==> config.mk <==
export PLATFORM = ihp-sg13g2
export DESIGN_NAME = btn_debounce_events
export DESIGN_NICKNAME = d
export VERILOG_FILES = /design/src/rtl/btn_debounce_events.sv
export SDC_FILE = /design/constraint.sdc
export NUM_CORES = 1
export LEC_CHECK = 0
export BUFFER_PORTS_ARGS = -buffer_cell sg13g2_buf_2
export CAP_MARGIN = 0
export CORE_UTILIZATION = 25
export CTS_CLUSTER_DIAMETER = 50
export DETAILED_ROUTE_END_ITERATION = 10
export PLACE_DENSITY_LB_ADDON = 0.05
export SYNTH_ARGS = -nofsm -noshare
export SYNTH_HDL_FRONTEND = slang
export SYNTH_SLANG_ARGS = --single-unit
==> constraint.sdc <==
create_clock -name clk -period 1.44 [get_ports clk]
set_clock_uncertainty 0.1 [all_clocks]
set_input_delay 0.072 -clock clk [delete_from_list [all_inputs] [get_ports clk]]
set_output_delay 0.072 -clock clk [all_outputs]
set_load 0.02 [all_outputs]
==> src/rtl/btn_debounce_events.sv <==
// Per-channel button debouncer: 2-FF synchronizer, debounce FSM and press/release/auto-repeat
// event pulses. Every channel is an independent copy of the same logic.
module btn_debounce_events #(
   parameter int NUM_BTN         = 3,
   parameter int DEBOUNCE_CYCLES = 250000,
   parameter int REPEAT_EN       = 1,
   parameter int REPEAT_DELAY    = 25000000,
   parameter int REPEAT_PERIOD   = 5000000
) (
   input  logic               clk,
   input  logic               rst_n,
   input  logic [NUM_BTN-1:0] btn_raw,
   output logic [NUM_BTN-1:0] btn_level,
   output logic [NUM_BTN-1:0] btn_press,
   output logic [NUM_BTN-1:0] btn_release,
   output logic [NUM_BTN-1:0] btn_repeat
);

   localparam int CNT_W  = $clog2(DEBOUNCE_CYCLES + 1);
   localparam int RCNT_W = $clog2(REPEAT_DELAY + 1);

   localparam logic [CNT_W-1:0]  CNT_ONE     = CNT_W'(1);
   localparam logic [CNT_W-1:0]  CNT_DONE    = CNT_W'(DEBOUNCE_CYCLES);
   localparam logic [RCNT_W-1:0] RCNT_ONE    = RCNT_W'(1);
   localparam logic [RCNT_W-1:0] RCNT_MAX    = RCNT_W'(REPEAT_DELAY);
   localparam logic [RCNT_W-1:0] RCNT_FIRE   = RCNT_W'(REPEAT_DELAY - 1);
   localparam logic [RCNT_W-1:0] RCNT_RELOAD = RCNT_W'(REPEAT_DELAY - REPEAT_PERIOD);

   typedef enum logic [1:0] {
      IDLE       = 2'd0,
      CONF_PRESS = 2'd1,
      HELD       = 2'd2,
      CONF_REL   = 2'd3
   } state_t;

   function automatic logic [CNT_W-1:0] sat_inc_cnt(input logic [CNT_W-1:0] v);
      return (v >= CNT_DONE) ? CNT_DONE : v + CNT_ONE;
   endfunction

   function automatic logic [RCNT_W-1:0] sat_inc_rcnt(input logic [RCNT_W-1:0] v);
      return (v >= RCNT_MAX) ? RCNT_MAX : v + RCNT_ONE;
   endfunction

   logic [NUM_BTN-1:0] sync_p0;
   logic [NUM_BTN-1:0] sync_p1;

   // Stage p0/p1: raw pins into the two-flop synchronizer
   always_ff @(posedge clk or negedge rst_n) begin
      if (!rst_n) begin
         sync_p0 <= '0;
         sync_p1 <= '0;
      end else begin
         sync_p0 <= btn_raw;
         sync_p1 <= sync_p0;
      end
   end

   for (genvar i = 0; i < NUM_BTN; i++) begin : g_ch
      state_t            state;
      state_t            state_nx;
      logic [CNT_W-1:0]  cnt;
      logic [CNT_W-1:0]  cnt_nx;
      logic [RCNT_W-1:0] rcnt;
      logic [RCNT_W-1:0] rcnt_nx;
      logic [RCNT_W-1:0] rcnt_run;
      logic              rep_due;
      logic              s;
      logic              level_q;
      logic              press_q;
      logic              release_q;
      logic              repeat_q;
      logic              level_nx;
      logic              press_nx;
      logic              release_nx;
      logic              repeat_nx;

      assign s = sync_p1[i];

      // Stage p2: FSM state, counters and registered event outputs
      always_ff @(posedge clk or negedge rst_n) begin
         if (!rst_n) begin
            state     <= IDLE;
            cnt       <= '0;
            rcnt      <= '0;
            level_q   <= 1'b0;
            press_q   <= 1'b0;
            release_q <= 1'b0;
            repeat_q  <= 1'b0;
         end else begin
            state     <= state_nx;
            cnt       <= cnt_nx;
            rcnt      <= rcnt_nx;
            level_q   <= level_nx;
            press_q   <= press_nx;
            release_q <= release_nx;
            repeat_q  <= repeat_nx;
         end
      end

      always_comb begin
         state_nx   = state;
         cnt_nx     = cnt;
         rcnt_nx    = rcnt;
         level_nx   = level_q;
         press_nx   = 1'b0;
         release_nx = 1'b0;
         repeat_nx  = 1'b0;

         // Fire on the cycle rcnt would reach REPEAT_DELAY so the pulse lands
         // exactly REPEAT_DELAY cycles after the press pulse.
         rep_due  = (REPEAT_EN != 0) && (rcnt == RCNT_FIRE);
         rcnt_run = rep_due ? RCNT_RELOAD : sat_inc_rcnt(rcnt);

         case (state)
            IDLE: begin
               rcnt_nx = '0;
               if (s) begin
                  state_nx = CONF_PRESS;
                  cnt_nx   = CNT_ONE;
               end
            end
            CONF_PRESS: begin
               if (!s) begin
                  state_nx = IDLE;
                  cnt_nx   = '0;
               end else if (cnt == CNT_DONE) begin
                  state_nx = HELD;
                  cnt_nx   = '0;
                  rcnt_nx  = '0;
                  level_nx = 1'b1;
                  press_nx = 1'b1;
               end else begin
                  cnt_nx = sat_inc_cnt(cnt);
               end
            end
            HELD: begin
               rcnt_nx   = rcnt_run;
               repeat_nx = rep_due;
               if (!s) begin
                  state_nx = CONF_REL;
                  cnt_nx   = CNT_ONE;
               end
            end
            CONF_REL: begin
               if (s) begin
                  state_nx  = HELD;
                  cnt_nx    = '0;
                  rcnt_nx   = rcnt_run;
                  repeat_nx = rep_due;
               end else if (cnt == CNT_DONE) begin
                  // Release takes priority over a repeat due in the same cycle
                  state_nx   = IDLE;
                  cnt_nx     = '0;
                  rcnt_nx    = '0;
                  level_nx   = 1'b0;
                  release_nx = 1'b1;
               end else begin
                  cnt_nx    = sat_inc_cnt(cnt);
                  rcnt_nx   = rcnt_run;
                  repeat_nx = rep_due;
               end
            end
            default: begin
               state_nx = IDLE;
               cnt_nx   = '0;
               rcnt_nx  = '0;
               level_nx = 1'b0;
            end
         endcase
      end

      assign btn_level[i]   = level_q;
      assign btn_press[i]   = press_q;
      assign btn_release[i] = release_q;
      assign btn_repeat[i]  = repeat_q;
   end

endmodule

After elaboration in Yosys (flattened, before gate mapping)
Index checks and enable logic that the tools add are counted.
W data, S select, Z words.

cells by class
  add/sub/neg operators = 6
  $lt $le $gt $ge = 6
  equal/unequal tests = 39
  mux-type cells = 102
  reductions and logical operators = 18

operator list
  operator                 count
  $mux W25                 18
  $mux W18                 18
  $pmux W25 S4             3
  $pmux W18 S4             3
  $add A25 B1 Y25 const B  3
  $eq A25 B25 Y1 const B   3
  $ge A25 B25 Y1 const B   3
  $add A18 B1 Y18 const B  3
  $eq A18 B18 Y1 const B   3
  $ge A18 B18 Y1 const B   3
  $mux W2                  18
  $ne A2 B2 Y1 const B     18
  $mux W1                  33
  $pmux W2 S4              3
  $ne A3 B3 Y1 const B     6
  $reduce_and A5 Y1        3
  $eq A2 B2 Y1 const B     6
  $pmux W1 S2              6
  $reduce_and A2 Y1        6
  $reduce_and A4 Y1        3
  $eq A2 B1 Y1 const B     3
  $logic_not A2 Y1         3
  $reduce_bool A2 Y1       3

storage, ports and cells
  bits in registers = 153
  input bits = 5

Logic depth before layout (Yosys ltp)
Gate-level depths: netlist of run 1.

  depth after elaboration = 6
  gate-level depth with buffers = 11

Least setup slack after synthesis of run 1
Ideal clock, no wire load.

  path type = reg2reg
  from = register g_ch[2].cnt[8]
  to = register g_ch[2].rcnt[10]
  setup time = 0.119 ns
  arrival time = 1.255 ns
  slack = -0.034 ns
  stages on the path, launching flop included = 12
  period minus slack after synthesis = 1.474 ns
  path through = dfrbpq_1 > buf_4 > or4_1 > buf_4 > or4_1 > o21ai_1 > buf_4 > a21o_2 > buf_8 > buf_8 > o21ai_1 > a21o_1

on the way
  word-level cells in the longest chain between the ends = 4
  elaborated cells between the ends (all ways) = 6

RTL lines
  what                    line      text
  start, declared         61        logic [CNT_W-1:0] cnt;
  start signal, assigned  91        cnt <= cnt_nx;
  $eq A18 B18 Y1 (*)      126, 150
  $mux W25                150       end else if (cnt == CNT_DONE) begin
  $mux W25                145       if (s) begin
  $pmux W25 S4            114       case (state)
  end signal, assigned    92        rcnt <= rcnt_nx;
  end, declared           63        logic [RCNT_W-1:0] rcnt;

Mark *: on every way between the ends. The rest lies on a longest branch, timed or not.
A chain may end at the register's enable or synchronous reset.

Worst setup path after layout of run 1
  from = register g_ch[2].cnt[1]
  to = register g_ch[2].rcnt[1]

The elaborated chain is that of the path after synthesis.

==> results of run 1 <==
## routing by layer
layer   vias up  share of wire  wire [um]
Metal5        -              0          0
Metal4        0         0.0073        259
Metal3       46           0.49      17300
Metal2     3889           0.51      18100
Metal1     4629              -          -
## repair_timing
action                                  in CTS  in global routing
gates resized for setup                     35                148
endpoints found under the hold margin        3                  0
pin swaps                                   26                108
hold buffers                                 3                  0
setup buffers                               12                 48
endpoints found under the setup margin      81                124
## metrics by stage
step | hold WS [ns] | power, W | area (sq um)
after detailed placement | 0.0637 | 0.00621 | 18200
final | 0.0112 | 0.0111 | 21200
after global placement | 0.0628 | 0.00621 | 18200
after floorplan | 0.00423 | 0.00605 | 16800
after CTS | 0.0183 | 0.0112 | 20100
after global routing | 0.0220 | 0.0115 | 21200
## flip-flops by register name, indices dropped and copies added (netlist names)
| signal | cells |
|---|---|
| g_ch.state | 6 |
| g_ch.cnt | 54 |
| sync_p1 | 3 |
| g_ch.release_q | 3 |
| g_ch.repeat_q | 3 |
| sync_p0 | 3 |
| g_ch.rcnt | 75 |
| g_ch.press_q | 3 |
| g_ch.level_q | 3 |
## where the power goes
| part | total (W) | switching (W) | internal (W) |
|---|---|---|---|
| Combinational | 0.000424 | 0.000239 | 0.000185 |
| Sequential | 0.00581 | 0.0000182 | 0.00579 |
| Clock | 0.00487 | 0.00156 | 0.00331 |
## worst min-delay path by stage
stage,to,slack [ns],from,depth (start not counted)
floorplan,sync_p0[0],0.004,btn_raw[0],0
global placement,sync_p0[2],0.06,btn_raw[2],1
detailed placement,sync_p0[2],0.06,btn_raw[2],1
CTS,g_ch[1].cnt[1],0.02,rst_n,2
global route,g_ch[1].cnt[1],0.02,rst_n,2
finish,g_ch[1].cnt[1],0.01,rst_n,2
## layout make-up
cell class / instances / area (sq um) / area share
clock inverter: 7 / 38.1 / 0.00180
multi-input combinational: 771 / 8030 / 0.378
inverter: 85 / 463 / 0.0218
clock buffer: 49 / 1500 / 0.0709
sequential: 153 / 7530 / 0.355
timing repair buffer: 374 / 3650 / 0.172
## cells in the final DEF, fill, tap and decap left out, types with 7 or more instances in the layout
master / count
a21o_1: 50
a21oi_1: 35
a21oi_2: 34
a22oi_1: 10
and2_1: 27
and4_1: 11
buf_1: 240
buf_16: 18
buf_2: 77
buf_4: 17
buf_8: 68
dfrbpq_1: 133
dfrbpq_2: 20
inv_1: 92
mux2_1: 7
nand2_1: 75
nand2_2: 17
nand2b_1: 21
nand3_1: 40
nand4_1: 40
nor2_1: 61
nor2_2: 11
nor2b_1: 13
nor3_1: 37
nor3_2: 13
nor4_2: 22
o21ai_1: 173
or2_1: 12
or4_1: 11
## kinds of logic (layout without fill, tap and decap cells)
group                     after synthesis  after routing  share of synthesized area
DFF                                   153            153                      0.447
muxes                                   7              7                    0.00757
AOI/OAI and AO/OA                     313            313                      0.185
xor gates and xnor gates                7              7                    0.00606
buffers and inverters                 196            515                      0.105
and+or+nand+nor                       444            444                      0.250
==> flow_summary.yaml, run 1 <==
outcome:
  outcome: "finished, violations left"
  violations: "fanout limit, setup timing"
floorplan:
  taps: 0
  ios: 17
  start_util: 0.252
  core_sq_mm: 0.0665
  rows: 68
  die_h_um: 294
  fp.dieW_um: 294
  die-area_sq_mm: 0.0865
clocking:
  numCtsBuffers: 49
  tritoncts: "done"
  clk_transition_reported_paths_ns: 0.03
  clock_path_buffers: 3
  cts-htree-levels: 5
  cts.sinks: 153
  cts-root-buf: "buf_8"
  clock_latency_ns: 0.37
detailed_routing:
  antenna_left: 0
  drc_errors: 0
  routed_via_density: 5.95
  via_count: 8564
  dr.pass1.iters: 4
  wirelength_mm: 35.6
  first_iter_violations: 310
  wire_per_inst_um: 24.8
cells_and_area:
  fillers: 4449
  drive_gt1_frac: 0.221
  instances_no_fill: 1439
  antennaDiodeCount: 0
  fin_util: 0.319
  area_growth_syn_to_layout_pct: 26.4
  nNetsFinal: 1439
yosys:
  syn_nets: 1125
  yosysWarnings: 1
  yosys.area.top_type_share: 0.447
  yosysMostFrequentCell: "o21ai_1"
  ys_top_cells_by_area: "dfrbpq_1 (45%), o21ai_1 (9.4%), a21o_1 (4.1%), nand2_1 (3.8%), a21oi_1 (3.6%)"
  synth-seq-cells: 153
  synth_top_cell_by_area: "dfrbpq_1"
  ys_seq_area_frac: 0.447
  synth_common_cells: "o21ai_1 (173), dfrbpq_1 (153), nand2_1 (89), inv_1 (85), nor2_1 (70)"
  synth_area_per_cell_sq_um: 15.0
  synthFlopType: "dfrbpq_1"
  synthCells: 1120
  synth_cell_types: 38
  syn_area_sq_mm: 0.0168
setup_path:
  cp-startpoint: "g_ch[2].cnt[1]"
  crit_chain: "or4_1, or4_1, buf_1, nor3_2, a21o_2, buf_4, o21ai_1, a21o_1"
  cp-endpoint: "g_ch[2].rcnt[1]"
  required_ns: 1.60
  crit_arrival_ns: 1.65
  crit_buf_inv: 2
  crit_family: "simple AND/OR/NAND/NOR gates"
  cp_slowest_stage_delay_ns: 0.21
  path_common_cell: "or4_1"
  critPathKind: "reg -> reg"
  cp_num_cells: 8
  cp-start-kind: "flip-flop"
  r2r-start: "g_ch[2].cnt[1]"
  cp_max_fo: 7
  reg2regPathDepth: 8
  reg2reg_slack_ns: -0.06
  crit_path_end_kind: "flip-flop"
  timing.rr.end: "g_ch[2].rcnt[1]"
  slowest_stage: "or4_1"
sta:
  fin_crit_sh: 1.04
  maxSlewHeadroom: 0.895
  hold_viol_final: 0
  setup_violations: 24
  rsz0062_at_grt: "true"
  fin_setup_tns_ns: -0.533
  period_needed_ns: 1.50
  drv_fanout: 1
  worst_slew_pin_slew_ns: 0.263
  max_freq_mhz: 668
  report.final.slew_viol_count: 0
  worst_slack_ns: -0.0576
global_routing:
  grt_pass1_vias: 9003
  grt_busiest_layer: "Metal2"
  grt_max_degree: 17
  grt_util_metal3: 0.0986
  track_usage: 0.0541
  use_metal4: 0.000642
  antenna_found_initial: 0
  grt_pass1_wl_mm: 56.1
  metal2_usage: 0.119
  grt_overflow: 0
power_and_ir_drop:
  leakage_nw: 2940
  power.density_mw_per_mm2: 523
  peakVddDrop_v: 0.00837
placement:
  hpwl_mm: 26.3
  place_inst: 1322
  gp_congestion: 0.444
  port_buffers: 16
  post-place-ws_ns: -0.129
flow_run:
  max-cap-violations: 0
hold_path:
  hold_class: "in -> async"
(Power assumes the default switching activity.)
==> run 2: changes to the inputs <==
Settings changed: BUFFER_PORTS_ARGS -buffer_cell sg13g2_buf_2 to -buffer_cell sg13g2_buf_4.
==> run 2 against run 1 <==
The flow still finishes with violations (fanout limit, setup timing). Hold slack better by 0.050 ns. Non-clock buffer count is 23 higher. Total power is 0.11% lower. Worst setup slack better by 0.022 ns. Via count is 0.15% lower. Critical endpoint is now g_ch[2].rcnt[22]. Sequential share of layout area is 0.46 points lower. Combinational power is 4% lower. Clock power hardly changed. Critical path depth stayed put. Core utilization is 0.38 points higher. Wire length is 1.4% higher.
==> flow_summary.yaml, run 2 (synthesis gave the netlist of run 1 again) <==
placement:
  gp_congestion: 0.445
  post-place-ws_ns: -0.138
  hpwl_mm: 26.3
  port_buffers: 16
floorplan:
  rows: 68
  core_sq_mm: 0.0665
  die_h_um: 294
  die-area_sq_mm: 0.0865
  taps: 0
  fp.dieW_um: 294
  ios: 17
  start_util: 0.252
power_and_ir_drop:
  switchingPower_w: 0.00182
  power.density_mw_per_mm2: 517
  p_total_w: 0.0111
  peakVddDrop_v: 0.00648
  power_frac_comb: 0.037
  seqPwrFrac: 0.523
  clock_power_share: 0.440
  leakage_nw: 2910
  p_sw_frac: 0.164
  p_int_w: 0.00927
sta:
  period_needed_ns: 1.48
  worst_slew_pin_slew_ns: 0.271
  max_freq_mhz: 678
  fin_crit_sh: 1.02
  maxSlewHeadroom: 0.892
  drv_fanout: 1
  worst_slack_ns: -0.0352
  report.final.slew_viol_count: 0
  hold_viol_final: 0
  rsz0062_at_grt: "true"
  setup_violations: 12
detailed_routing:
  routed_via_density: 5.85
  via_count: 8551
  wl_metal3_mm: 17.4
  first_iter_violations: 284
  wirelength_mm: 36.1
  wirelength_metal2_mm: 18.6
  wl_metal4_um: 174
  antenna_left: 0
  drc_errors: 0
  dr.pass1.iters: 4
  wire_per_inst_um: 24.7
clocking:
  clk_transition_reported_paths_ns: 0.03
  cts-root-buf: "buf_8"
  numCtsBuffers: 49
  clock_path_buffers: 3
  cts-htree-levels: 5
  clock_latency_ns: 0.38
  cts.sinks: 153
  tritoncts: "done"
global_routing:
  track_usage: 0.0550
  grt_overflow: 0
  grt_max_degree: 17
  grt_pass1_vias: 9005
  antenna_found_initial: 0
  grt_pass1_wl_mm: 56.6
outcome:
  outcome: "finished, violations left"
  violations: "fanout limit, setup timing"
cells_and_area:
  final_common_cell: "buf_1"
  nNetsFinal: 1462
  area_growth_syn_to_layout_pct: 27.9
  drive_gt1_frac: 0.218
  fillers: 4532
  fin_util: 0.323
  largest_register: "g_ch.rcnt"
  largest_reg_flops: 75
  top_regs: "g_ch.rcnt x75, g_ch.cnt x54, g_ch.state x6"
  antennaDiodeCount: 0
  final_cell_mix: "buf_1 (252), o21ai_1 (173), dfrbpq_1 (139), inv_1 (92)"
setup_path:
  crit_arrival_ns: 1.63
  cp_max_fo: 7
  required_ns: 1.60
  reg2reg_slack_ns: -0.04
  r2r-start: "g_ch[2].cnt[0]"
  critPathKind: "reg -> reg"
  crit_path_end_kind: "flip-flop"
  reg2regPathDepth: 8
  cp-start-kind: "flip-flop"
  cp-startpoint: "g_ch[2].cnt[0]"
  cp-endpoint: "g_ch[2].rcnt[22]"
  timing.rr.end: "g_ch[2].rcnt[22]"
hold_path:
  hold_class: "in -> reg"
flow_run:
  max-cap-violations: 0
==> run 2: cell types whose count changed in the layout (fill, tap and decap cells not counted), sizes merged <==
cell,previous run,this run
dlygate4sd3,3,4
buf,420,442
==> run 2: routing by layer <==
metal,GRT usage,up-vias,part of all wire
Metal1,-,4672,-
Metal2,0.123,3830,0.51
Metal3,0.0993,46,0.48
Metal4,0,3,0.0048
Metal5,0,-,0.00039
==> run 2: layout make-up <==
class | instances | area (sq um) | share of cell area
multi-input cells | 771 | 8000 | 0.373
flip-flops and latches | 153 | 7520 | 0.350
repair buffers | 397 | 3940 | 0.184
clock buffers | 49 | 1500 | 0.0701
inverters | 85 | 463 | 0.0216
clock inverters | 7 | 38.1 | 0.00177
==> run 2: metrics by stage <==
stage                     instances  setup TNS, ns  hold WS [ns]  area (sq um)
after floorplan                1120        -0.0498       0.00423         16800
after global placement         1327          -4.06        0.0639         18300
after detailed placement       1327          -3.26        0.0644         18300
after CTS                      1401         -0.302        0.0200         20200
after global routing           1462          -6.22        0.0155         21500
final                          1462         -0.166        0.0613         21500
==> run 2: repair_timing <==
| item | 4_1_cts | 5_1_grt |
|---|---|---|
| endpoints found under the setup margin | 71 | 126 |
| pin swaps | 15 | 107 |
| hold endpoints to repair | 9 | 0 |
| gates resized for setup | 16 | 166 |
| setup buffers | 14 | 66 |
| cloned | 0 | 0 |
| hold buffers | 4 | 0 |
==> run 2: power groups by stage <==
stage / combinational [W] / clock (W) / sequential (W)
floorplan: 0.000210 / 0 / 0.00584
global placement: 0.000366 / 0 / 0.00585
detailed placement: 0.000363 / 0 / 0.00585
CTS: 0.000378 / 0.00499 / 0.00580
global route: 0.000456 / 0.00521 / 0.00580
finish: 0.000408 / 0.00488 / 0.00581
==> run 2: how the worst min path moves through the flow <==
stage                             to  slack [ns]       start  cells past startpoint
after CTS                 sync_p0[2]        0.02  btn_raw[2]                      2
after floorplan           sync_p0[0]       0.004  btn_raw[0]                      0
after global routing      sync_p0[1]        0.02  btn_raw[1]                      2
after global placement    sync_p0[1]        0.06  btn_raw[1]                      1
final                     sync_p0[1]        0.06  btn_raw[1]                      2
after detailed placement  sync_p0[1]        0.06  btn_raw[1]                      1
==> run 2: critical path, stage by stage (launching register included) <==
cell and delay, ns:
dfrbpq_1 0.18, or4_1 0.21, or4_1 0.21, o21ai_1 0.12, buf_4 0.15, nor2_1 0.12, buf_4 0.13, a21oi_1 0.07
o21ai_1 0.07
